--- src/rtl/legv8_pkg.sv ---
// Shared LEGv8 definitions: PC-select encodings, fetch-stage state and bus widths.
package legv8_pkg;

  localparam int unsigned INSTR_W = 32;
  localparam int unsigned ADDR_W  = 64;
  localparam int unsigned CNT_W   = 32;

  localparam logic [1:0] PS_HOLD   = 2'b00;
  localparam logic [1:0] PS_INC    = 2'b01;
  localparam logic [1:0] PS_REG    = 2'b10;
  localparam logic [1:0] PS_BRANCH = 2'b11;

  typedef enum logic {
    FETCH = 1'b0,
    EXEC  = 1'b1
  } fetch_state_e;

  // Force an address onto a 4-byte instruction boundary.
  function automatic logic [ADDR_W-1:0] word_align(input logic [ADDR_W-1:0] a);
    return a & ~ADDR_W'(3);
  endfunction

endpackage

--- src/rtl/fetch_unit_if.sv ---
// Instruction-memory request/ready handshake between the fetch unit and instruction memory.
interface fetch_unit_if;
  import legv8_pkg::*;

  logic               req;
  logic [ADDR_W-1:0]  addr;
  logic               ready;
  logic [INSTR_W-1:0] rdata;

  modport master (output req, output addr, input ready, input rdata);
  modport slave  (input req, input addr, output ready, output rdata);

endinterface

--- src/rtl/pc_next_logic.sv ---
// Combinational next-PC selection: hold, sequential, register target, or PC-relative branch.
module pc_next_logic
  import legv8_pkg::*;
(
  input  logic [ADDR_W-1:0] pc,
  input  logic [1:0]        ps,
  input  logic [ADDR_W-1:0] k,
  input  logic [ADDR_W-1:0] pc_in,
  output logic [ADDR_W-1:0] next_pc,
  output logic [ADDR_W-1:0] pc_plus4
);

  logic [ADDR_W-1:0] branch_off;

  assign pc_plus4   = pc + ADDR_W'(4);
  // Word offset to byte offset; the top two bits of K fall off the end.
  assign branch_off = k << 2;

  always_comb begin
    next_pc = pc;
    case (ps)
      PS_HOLD:   next_pc = pc;
      PS_INC:    next_pc = pc_plus4;
      PS_REG:    next_pc = word_align(pc_in);
      PS_BRANCH: next_pc = pc_plus4 + branch_off;
      default:   next_pc = pc;
    endcase
  end

endmodule

--- src/rtl/fetch_unit.sv ---
// Fetch/PC stage: fetches into the instruction register, then steps the PC from the control word.
module fetch_unit
  import legv8_pkg::*;
#(
  parameter logic [ADDR_W-1:0] RESET_PC = 64'h0
) (
  input  logic                clock,
  input  logic                reset,
  input  logic [1:0]          PS,
  input  logic [ADDR_W-1:0]   K,
  input  logic [ADDR_W-1:0]   pc_in,
  input  logic                EN_PC,
  fetch_unit_if.master        imem,
  output logic [INSTR_W-1:0]  instruction,
  output logic                instr_valid,
  output logic [ADDR_W-1:0]   pc,
  output logic [ADDR_W-1:0]   link_data,
  output logic                link_en,
  output logic [CNT_W-1:0]    instr_count
);

  fetch_state_e       state_q, state_d;
  logic [ADDR_W-1:0]  pc_q, pc_d;
  logic [INSTR_W-1:0] ir_q, ir_d;
  logic [CNT_W-1:0]   cnt_q, cnt_d;
  logic               req_q, req_d;
  logic               valid_q, valid_d;
  logic [ADDR_W-1:0]  next_pc;
  logic [ADDR_W-1:0]  pc_plus4;

  pc_next_logic u_pc_next (
    .pc       (pc_q),
    .ps       (PS),
    .k        (K),
    .pc_in    (pc_in),
    .next_pc  (next_pc),
    .pc_plus4 (pc_plus4)
  );

  // State register.
  always_ff @(posedge clock or negedge reset) begin
    if (!reset) state_q <= FETCH;
    else        state_q <= state_d;
  end

  // Next state plus PC/IR/counter updates; memory ready only counts while a request is out.
  always_comb begin
    state_d = state_q;
    pc_d    = pc_q;
    ir_d    = ir_q;
    cnt_d   = cnt_q;
    case (state_q)
      FETCH: begin
        if (req_q && imem.ready) begin
          ir_d    = imem.rdata;
          state_d = EXEC;
        end
      end
      EXEC: begin
        if (PS != PS_HOLD) begin
          pc_d    = next_pc;
          cnt_d   = cnt_q + CNT_W'(1);
          state_d = FETCH;
        end
      end
      default: state_d = FETCH;
    endcase
    req_d   = (state_d == FETCH);
    valid_d = (state_d == EXEC);
  end

  // Datapath and registered handshake flags; req stays low through reset and its first release cycle.
  always_ff @(posedge clock or negedge reset) begin
    if (!reset) begin
      pc_q    <= RESET_PC;
      ir_q    <= '0;
      cnt_q   <= '0;
      req_q   <= 1'b0;
      valid_q <= 1'b0;
    end else begin
      pc_q    <= pc_d;
      ir_q    <= ir_d;
      cnt_q   <= cnt_d;
      req_q   <= req_d;
      valid_q <= valid_d;
    end
  end

  assign imem.req    = req_q;
  assign imem.addr   = pc_q;
  assign instruction = ir_q;
  assign instr_valid = valid_q;
  assign pc          = pc_q;
  assign link_data   = pc_plus4;
  assign link_en     = EN_PC & valid_q;
  assign instr_count = cnt_q;

endmodule

--- src/flat_wrapper.sv ---
// flat-port wrapper written by rule: the top's interface ports become plain ports
module fetch_unit_flat import legv8_pkg::*;
#(
  parameter logic [ADDR_W-1:0] RESET_PC = 64'h0
)
  (clock, reset, PS, K, pc_in, EN_PC, instruction, instr_valid, pc, link_data, link_en, instr_count, imem_req, imem_addr, imem_ready, imem_rdata);
  fetch_unit_if imem_i ();
  input  logic clock;
  input  logic reset;
  input  logic [1:0] PS;
  input  logic [ADDR_W-1:0] K;
  input  logic [ADDR_W-1:0] pc_in;
  input  logic EN_PC;
  output logic [INSTR_W-1:0] instruction;
  output logic instr_valid;
  output logic [ADDR_W-1:0] pc;
  output logic [ADDR_W-1:0] link_data;
  output logic link_en;
  output logic [CNT_W-1:0] instr_count;
  output wire logic [$bits(imem_i.req)-1:0] imem_req;
  output wire logic [$bits(imem_i.addr)-1:0] imem_addr;
  input wire logic [$bits(imem_i.ready)-1:0] imem_ready;
  input wire logic [$bits(imem_i.rdata)-1:0] imem_rdata;
  assign imem_req = imem_i.req;
  assign imem_addr = imem_i.addr;
  assign imem_i.ready = imem_ready;
  assign imem_i.rdata = imem_rdata;
  fetch_unit #(.RESET_PC(RESET_PC)) u_core (.clock(clock), .reset(reset), .PS(PS), .K(K), .pc_in(pc_in), .EN_PC(EN_PC), .imem(imem_i), .instruction(instruction), .instr_valid(instr_valid), .pc(pc), .link_data(link_data), .link_en(link_en), .instr_count(instr_count));
endmodule
--- config.mk ---
export PLATFORM = ihp-sg13g2
export DESIGN_NAME = fetch_unit_flat
export DESIGN_NICKNAME = d
export VERILOG_FILES = /design/src/rtl/legv8_pkg.sv /design/src/rtl/fetch_unit_if.sv /design/src/rtl/pc_next_logic.sv /design/src/rtl/fetch_unit.sv /design/src/flat_wrapper.sv
export SDC_FILE = /design/constraint.sdc
export NUM_CORES = 1
export LEC_CHECK = 0
export ABC_AREA = 1
export ABC_CLOCK_PERIOD_IN_PS = 9000
export BUFFER_PORTS_ARGS = -buffer_cell sg13g2_buf_2
export CORE_AREA = 30 30 188 254
export CTS_CLUSTER_DIAMETER = 50
export DETAILED_ROUTE_END_ITERATION = 16
export DIE_AREA = 0 0 218 284
export PLACE_DENSITY = 0.89
export SETUP_SLACK_MARGIN = 0.02
export SYNTH_ARGS = -nofsm -noshare
export SYNTH_HDL_FRONTEND = slang
export SYNTH_HIERARCHICAL = 1
export SYNTH_SLANG_ARGS = --single-unit
--- constraint.sdc ---
create_clock -name clock -period 9 [get_ports clock]
set_input_delay 1.8 -clock clock [delete_from_list [all_inputs] [get_ports clock]]
set_output_delay 1.8 -clock clock [all_outputs]
set_load 0.1 [all_outputs]
==> impl_metrics.tcl, run 1 <==
set metrics [dict create \
    grt_util_all_layers_pct 12.4 \
    synth_warnings 5 \
    path_max_fanout 7 \
    slew_violations 0 \
    power_density_mw_per_mm2 201 \
    holdBufCountCts 0 \
    clkSlewWorstSetupHoldPaths_ns 0.02 \
    post-dp-hpwl_um 50200 \
    cts_resized 0 \
    cts-buffers-inserted 49 \
    syn-num-nets 1750 \
    drive_gt1_share_pct 27.4 \
    cpMaxStageDelayCell "dfrbpq_1" \
    ir_drop_mv 3.92 \
    seq_area_frac_synth_pct 32.6 \
    drc 0 \
    dr.pass1.iters 5 \
    clock-root-buffer "buf_8" \
    rr_endpoint "u_core/imem.addr[63]" \
    synth_cells 1584 \
    num-fill-cells 1731 \
    skew_ns 0.0116 \
    htreeDepth 5 \
    ys_ff_latch 130 \
    antenna_found_initial 0 \
    grt_pass1_vias 11525 \
    max_cap_violations 0 \
    path_class "flop to output pin" \
    syn-cell-area_mm2 0.0196 \
    synthTopCellsByArea "dfrbpq_1 (33%), nand2_1 (11%), mux2_1 (8.9%), nor2_1 (6.0%), inv_1 (5.8%)" \
    place_congestion 0.601 \
    hold_viol 0 \
    fin_setup_tns_ns 0 \
    avgViaCountPerCell 6.11 \
    maxSlewHeadroom_pct 84.6 \
    arrival_ns 4.62 \
    worstHoldPathCells 1 \
    num_rows 59 \
    io_buffers 420 \
    synth_top_area_share_pct 32.6 \
    r2r_slack_ns 3.84 \
    grt_start_max_net_pins 17 \
    crit_buf_inv 4 \
    core_area_mm2 0.0351 \
    via_count 12341 \
    layout_setup_ws_ns 2.58 \
    dieArea_mm2 0.0619 \
    die_h_um 284 \
    violations "max-fanout violations" \
    postCtsSetupRepairBufs 0 \
    rr_startpoint "u_core/imem.addr[3]" \
    leakagePower_nw 832 \
    grt_pass1_wl_um 87300 \
    min_path_type "flop to flop" \
    wl_per_cell_um 29.8 \
    startpoint_type "flop" \
    min_from "u_core/instr_count[27]" \
    nWellTaps 0 \
    crit_required_ns 7.20 \
    fanout_violations 1 \
    tightest_slew_ns 0.387 \
    ios 425 \
    holdPathEnd "u_core/instr_count[27]" \
    synth_area_per_cell_um2 12.3 \
    setup_viol 0 \
    synth.distinct_cells 31 \
    status "finished, violations left" \
    crit_path_max_incr_delay_ns 0.27 \
    path_delay_family "simple AND/OR/NAND/NOR gates" \
    layout_min_cycle_time_ns 6.42 \
    synth.largest_area_cell "dfrbpq_1" \
    num_antenna_cells 0 \
    clock_path_buffers 3 \
    start_util_pct 55.7 \
    fmax_ghz 0.156 \
    gr-total-overflow 0 \
    pre_cts_ws_ns 2.89 \
    drt_iter0_drc 1133 \
    die_w_um 218 \
    rsz0062_at_grt "false" \
    area_growth_pct 25.6 \
    r2r_cells 51 \
    clkLatencyLatePin_ns 0.37 \
    end_kind "output pin" \
    layout.nets 2185 \
    tritoncts_num_sinks 130 \
    timing.final.crit_share_pct 71.4 \
    finalWirelength_um 60100 \
    antenna_left 0 \
    cts_tree "built" \
]
==> kinds of logic after synthesis <==
group,synth area share (%)
XOR/XNOR,5.05
flip-flops,32.6
AO/OA/AOI/OAI,9.39
buffers and inverters,10.3
multiplexers,8.91
AND/OR/NAND/NOR,33.8
==> worst register-to-register path: cells and delay by family (launching register included) <==
| kind | cells | stage delay (ns) |
|---|---|---|
| compound gates | 1 | 0.16 |
| xor+xnor | 1 | 0.18 |
| buf+inv | 4 | 0.20 |
| flops | 1 | 0.27 |
| mux | 1 | 0.11 |
| simple gates | 44 | 4.09 |
==> cell usage in the layout (no fill, tap or decap), types with 51 or more instances in the layout <==
master and count:
buf_2 420, nand2_1 292, inv_1 211, nor2_1 161, dfrbpq_1 130, mux2_1 96, a21oi_1 87, nand3_1 86
buf_1 70, o21ai_1 51, nand2_2 51
==> through the flow <==
stage | hold slack, ns | util [%] | power [mW] | instance area, µm² | instances
2_1_floorplan | 0.543 | - | 3.58 | 19600 | 1584
6_report | 0.289 | 70.0 | 4.93 | 24600 | 2019
5_1_grt | 0.305 | 70.0 | 5.12 | 24600 | 2019
3_3_place_gp | 0.269 | 65.6 | 4.11 | 23100 | 1968
3_5_place_dp | 0.287 | 65.6 | 4.17 | 23100 | 1968
4_1_cts | 0.293 | 70.0 | 4.93 | 24600 | 2019
==> per-layer routing <==
layer | wire length [µm] | vias to the layer above | share of wire [%] | GRT usage [%]
Metal3 | 23900 | 637 | 40 | 17.5
Metal1 | - | 6042 | - | -
Metal2 | 31800 | 5651 | 53 | 33.0
Metal5 | 39 | - | 0.065 | 0
Metal4 | 4290 | 11 | 7.1 | 1.05
==> state kept, by name, summed over array words and instances, names as in the netlist <==
signal / count
u_core/instr_count: 32
u_core/instruction: 32
u_core/imem.req: 1
u_core/imem.addr: 64
u_core/instr_valid: 1
==> power by group <==
group          internal (mW)  switching [mW]
combinational          0.634            2.31
clock                  0.527           0.225
sequential              1.05           0.188
==> synthesized netlist by cell type <==
cell type and instances:
nand2_1 292, inv_1 209, nor2_1 161, dfrbpq_1 130
buf_1 103, mux2_1 96, a21oi_1 87, nand3_1 86
nand2_2 51, o21ai_1 51, xnor2_1 46, nor2b_1 42
nand4_1 41, a22oi_1 25, and2_1 25, xor2_1 22
a221oi_1 18, nand2b_1 15, nor2_2 14, nor3_1 13
nand3b_1 12, or2_1 11, nor3_2 9, inv_2 7
nor4_1 6, a21o_1 4, nor2b_2 3, buf_4 2
and2_2 1, and3_1 1, buf_16 1
==> how the worst max path moves through the flow <==
stage | endpoint | cells past startpoint | startpoint | slack [ns]
floorplan | link_data[60] | 32 | u_core/imem.addr[2] | 3.19
global placement | u_core/imem.addr[62] | 56 | K[0] | 3.07
detailed placement | u_core/imem.addr[62] | 56 | K[0] | 2.89
CTS | link_data[63] | 33 | u_core/imem.addr[3] | 2.54
global route | link_data[63] | 33 | u_core/imem.addr[3] | 2.08
finish | link_data[63] | 33 | u_core/imem.addr[3] | 2.58
==> final cells by class <==
class	instances	area, µm²	area share [%]
clock buffers	49	1500	6.12
clock inverters	2	10.9	0.0443
inverters	216	1190	4.84
multi-input cells	1132	11200	45.5
flip-flops and latches	130	6370	25.9
repair buffers	490	4320	17.6
No activity file was read; power rests on OpenSTA's default activity.
==> run 2: changes to the inputs <==
--- a/config.mk
+++ b/config.mk
@@ -6,13 +6,13 @@
 export NUM_CORES = 1
 export LEC_CHECK = 0
 export ABC_AREA = 1
-export ABC_CLOCK_PERIOD_IN_PS = 9000
+export ABC_CLOCK_PERIOD_IN_PS = 6000
 export BUFFER_PORTS_ARGS = -buffer_cell sg13g2_buf_2
-export CORE_AREA = 30 30 188 254
+export CORE_AREA = 30 30 194 262
 export CTS_CLUSTER_DIAMETER = 50
 export DETAILED_ROUTE_END_ITERATION = 16
-export DIE_AREA = 0 0 218 284
-export PLACE_DENSITY = 0.89
+export DIE_AREA = 0 0 224 292
+export PLACE_DENSITY = 0.84
 export SETUP_SLACK_MARGIN = 0.02
 export SYNTH_ARGS = -nofsm -noshare
 export SYNTH_HDL_FRONTEND = slang
==> constraint.sdc (replaced) <==
create_clock -name clock -period 6 [get_ports clock]
set_input_delay 1.2 -clock clock [delete_from_list [all_inputs] [get_ports clock]]
set_output_delay 1.2 -clock clock [all_outputs]
set_load 0.1 [all_outputs]
==> impl_metrics.tcl, run 2 (synthesized netlist as in run 1, its figures left out) <==
set metrics [dict create \
    grt_util_all_layers_pct 11.8 \
    area_growth_pct 25.8 \
    hold_viol 0 \
    metal2_length_um 32600 \
    dr_wl_metal3_um 24000 \
    crit_path_max_incr_delay_ns 0.28 \
    core_area_mm2 0.0377 \
    timing.final.crit_share_pct 93.0 \
    post-dp-hpwl_um 50900 \
    leakagePower_nw 986 \
    end_kind "output pin" \
    min_from "u_core/instr_count[27]" \
    avgViaCountPerCell 6.07 \
    largest_reg_flops 64 \
    place_congestion 0.592 \
    setup_viol 0 \
    drt_iter0_drc 1001 \
    final_common_cell "buf_2" \
    clock_path_buffers 3 \
    htreeDepth 5 \
    startpoint_type "flop" \
    skew_ns 0.0157 \
    slew_violations 0 \
    via_count 12272 \
    tightest_slew_ns 0.446 \
    multi_input_area_mm2 0.0112 \
    fmax_ghz 0.179 \
    rr_startpoint "u_core/imem.addr[3]" \
    cpMaxStageDelayCell "dfrbpq_1" \
    clkSlewWorstSetupHoldPaths_ns 0.03 \
    regArea_mm2 0.00637 \
    clkLatencyLatePin_ns 0.37 \
    finalWirelength_um 60500 \
    start_util_pct 51.8 \
    drive_gt1_share_pct 27.4 \
    io_buffers 420 \
    grt_pass1_wl_um 87300 \
    num-fill-cells 1967 \
    antenna_left 0 \
    die_h_um 292 \
    layout.nets 2189 \
    gr-total-overflow 0 \
    ios 425 \
    metal4_length_um 3840 \
    grt_pass1_vias 11456 \
    drc 0 \
    rsz0062_at_grt "false" \
    fanout_violations 1 \
    maxSlewHeadroom_pct 82.2 \
    antenna_found_initial 0 \
    layout_min_cycle_time_ns 5.58 \
    status "finished, violations left" \
    power_density_mw_per_mm2 301 \
    tritoncts_num_sinks 130 \
    num_antenna_cells 0 \
    num_rows 61 \
    violations "max-fanout violations" \
    path_max_fanout 7 \
    clock-root-buffer "buf_8" \
    crit_required_ns 4.80 \
    die_w_um 224 \
    path_class "flop to output pin" \
    ir_drop_mv 14.1 \
    min_path_type "flop to flop" \
    grt_start_max_net_pins 17 \
    dr.pass1.iters 5 \
    cts_tree "built" \
    cts-buffers-inserted 49 \
    pre_cts_ws_ns 0.541 \
    critPathLaunch "u_core/imem.addr[3]" \
    layout_setup_ws_ns 0.419 \
    max_cap_violations 0 \
    dieArea_mm2 0.0654 \
    fin_hold_ws_ns 0.290 \
    wl_per_cell_um 29.9 \
    nWellTaps 0 \
    arrival_ns 4.38 \
    fin_setup_tns_ns 0 \
    layout_common_cells "buf_2 (419), nand2_1 (292), inv_1 (211)" \
]
-- run 2: cell types whose count changed in the layout (fill, tap and decap cells not counted) --
cell / change
buf_1: +4
buf_2: -1
buf_4: +1
nor3_1: -1
nor3_2: +1
-- run 2: final timing paths --
path / to / slack, ns / cells after the start
min in group asynchronous: u_core/instr_count[29] / 1.04 / 1
worst max-delay path: link_data[63] / 0.42 / 33
worst max register to register: u_core/imem.addr[61] / 0.85 / 51
worst min register to register: u_core/instr_count[27] / 0.29 / 1
worst min-delay path: u_core/instr_count[27] / 0.29 / 1
max in group asynchronous: u_core/imem.addr[37] / 3.94 / 5
-- run 2: timing repair --
| action | CTS | global route |
|---|---|---|
| endpoints found under the setup margin | 0 | 4 |
| hold buffers | 0 | 0 |
| gates resized for setup | 0 | 2 |
| setup buffers | 0 | 3 |
-- run 2: through the flow --
stage          cell area, µm²  util [%]  power [mW]  instances
3_5_place_dp            23100      61.1        6.27       1969
3_3_place_gp            23100      61.1        6.19       1969
6_report                24600      65.2        7.41       2023
2_1_floorplan           19600         -        5.37       1584
5_1_grt                 24600      65.2        7.70       2023
4_1_cts                 24600      65.1        7.41       2020
-- run 2: final cells by class --
| cell class | instances | share of cell area, % |
|---|---|---|
| Clock buffer | 49 | 6.11 |
| Timing Repair Buffer | 494 | 17.7 |
| Clock inverter | 2 | 0.0442 |
| Sequential cell | 130 | 25.9 |
| Inverter | 216 | 4.83 |
| Multi-Input combinational cell | 1132 | 45.4 |
-- run 2: critical path: cells and delay by family (launching register included) --
family / cells / cell delay [ns]
XOR/XNOR: 1 / 0.14
buffers and inverters: 4 / 0.45
flip-flops: 1 / 0.28
AND/OR/NAND/NOR: 28 / 3.17
-- run 2: power breakdown --
group          internal, mW  switching (mW)
Clock                 0.790           0.338
Sequential             1.57           0.285
Combinational         0.953            3.47
Total                  3.32            4.09
-- run 2: per-layer routing --
metal | GRT usage [%] | part of all wire (%)
Metal2 | 31.9 | 54
Metal3 | 16.5 | 40
Metal4 | 0.531 | 6.3
Metal5 | 0 | 0.056
==> run 3: changes to the inputs <==
--- a/config.mk
+++ b/config.mk
@@ -13,6 +13,7 @@
 export DETAILED_ROUTE_END_ITERATION = 16
 export DIE_AREA = 0 0 224 292
 export PLACE_DENSITY = 0.84
+export RECOVER_POWER = 50
 export SETUP_SLACK_MARGIN = 0.02
 export SYNTH_ARGS = -nofsm -noshare
 export SYNTH_HDL_FRONTEND = slang
==> impl_metrics.tcl, run 3 (synthesized netlist as in run 1, its figures left out) <==
set metrics [dict create \
    r2r_cells 51 \
    min_path_type "flop to flop" \
    path_max_fanout 7 \
    skew_ns 0.0166 \
    fanout_violations 1 \
    gr-total-overflow 0 \
    num_rows 61 \
    grt_pass1_wl_um 87300 \
    clkLatencyLatePin_ns 0.37 \
    ios 425 \
    tritoncts_num_sinks 130 \
    r2r_slack_ns 0.86 \
    die_h_um 292 \
    max_cap_violations 0 \
    drc 0 \
    rsz0062_at_grt "false" \
    rr_startpoint "u_core/imem.addr[3]" \
    power_density_mw_per_mm2 301 \
    dieArea_mm2 0.0654 \
    holdPathEnd "u_core/instr_count[27]" \
    nWellTaps 0 \
    tightest_slew_ns 0.482 \
    fin_cells 2023 \
    io_buffers 420 \
    fmax_ghz 0.179 \
    grt_start_max_net_pins 17 \
    path_class "flop to output pin" \
    min_from "u_core/instr_count[27]" \
    violations "max-fanout violations" \
    place_congestion 0.592 \
    clock_path_buffers 3 \
    fin_setup_tns_ns 0 \
    holdBufCountCts 0 \
    die_w_um 224 \
    grt_util_all_layers_pct 11.8 \
    avgViaCountPerCell 6.06 \
    rr_endpoint "u_core/imem.addr[61]" \
    drt_iter0_drc 1036 \
    setup_viol 0 \
    status "finished, violations left" \
    grt_pass1_vias 11456 \
    hold_viol 0 \
    clock-root-buffer "buf_8" \
    clkSlewWorstSetupHoldPaths_ns 0.03 \
    crit_required_ns 4.80 \
    timing.final.crit_share_pct 93.1 \
    slew_violations 0 \
    area_growth_pct 24.9 \
    wl_per_cell_um 29.9 \
    finalWirelength_um 60500 \
    core_area_mm2 0.0377 \
    leakagePower_nw 983 \
    crit_path_max_incr_delay_ns 0.27 \
    worstHoldPathCells 1 \
    start_util_pct 51.8 \
    dp_cells 1969 \
    ir_drop_mv 14.6 \
    antenna_left 0 \
    cpMaxStageDelayCell "dfrbpq_1" \
    htreeDepth 5 \
    arrival_ns 4.39 \
    post-dp-hpwl_um 50900 \
    maxSlewHeadroom_pct 80.8 \
    dr.pass1.iters 5 \
    startpoint_type "flop" \
    largest_reg_flops 64 \
    final_common_cell "buf_2" \
    cts_tree "built" \
    via_count 12253 \
    cts-buffers-inserted 49 \
    layout.nets 2189 \
    layout_common_cells "buf_2 (326), nand2_1 (292), inv_1 (211)" \
    layout_min_cycle_time_ns 5.59 \
    num_antenna_cells 0 \
    antenna_found_initial 0 \
    drive_gt1_share_pct 22.7 \
    end_kind "output pin" \
]
==> run 3: cell count changes in the layout (fill, tap and decap cells not counted) <==
| cell | delta |
|---|---|
| buf_1 | +93 |
| buf_2 | -93 |
| nor2_1 | +1 |
| nor2_2 | -1 |
| nor3_1 | +1 |
| nor3_2 | -1 |
==> run 3: worst max path at each step <==
stage                              startpoint                    to  slack (ns)  depth (start not counted)
after floorplan           u_core/imem.addr[2]  u_core/imem.addr[61]        0.57                         53
after global placement    u_core/imem.addr[3]         link_data[63]        0.73                         33
after detailed placement  u_core/imem.addr[3]         link_data[63]        0.54                         33
after CTS                 u_core/imem.addr[3]         link_data[63]        0.14                         33
after global routing      u_core/imem.addr[3]         link_data[63]       0.007                         33
final                     u_core/imem.addr[3]         link_data[63]        0.41                         33
==> run 3: area by class of cell <==
class / count / area, µm²
clock inverter: 2 / 10.9
timing repair buffer: 494 / 4180
sequential: 130 / 6370
multi-input combinational: 1132 / 11200
fill: 2028 / 13300
clock buffer: 49 / 1500
inverter: 216 / 1190
==> run 3: what timing repair did <==
item | CTS | global route
setup buffers | 0 | 3
hold endpoints to repair | 0 | 0
gates resized for setup | 0 | 2
endpoints found under the setup margin | 0 | 4
==> run 3: through the flow <==
step	util [%]	hold slack (ns)	total power [mW]	setup slack [ns]	area, µm²
6_report	64.7	0.289	7.36	0.412	24400
5_1_grt	64.7	0.307	7.66	0.00682	24400
4_1_cts	65.1	0.294	7.41	0.144	24600
3_5_place_dp	61.1	0.274	6.27	0.541	23100
3_3_place_gp	61.1	0.267	6.19	0.727	23100
2_1_floorplan	-	0.543	5.37	0.566	19600
==> run 3: critical path, delay by kind of cell, from the launching register on <==
kind / cells / cell delay (ns)
flip-flops: 1 / 0.27
AND/OR/NAND/NOR: 28 / 3.16
buffers and inverters: 4 / 0.45
XOR/XNOR: 1 / 0.14
==> run 3: metal layers <==
metal	GRT usage [%]	wire length [µm]	part of all wire (%)	vias to the layer above
Metal3	16.5	24100	40	540
Metal5	0	39	0.064	-
Metal1	-	-	-	6051
Metal2	31.9	32800	54	5656
Metal4	0.531	3640	6.0	6
==> run 3: report_power, final <==
group | total [mW] | switching [mW] | internal (mW)
registers | 1.86 | 0.282 | 1.57
clock network | 1.13 | 0.338 | 0.790
logic | 4.38 | 3.47 | 0.910
total | 7.36 | 4.09 | 3.27
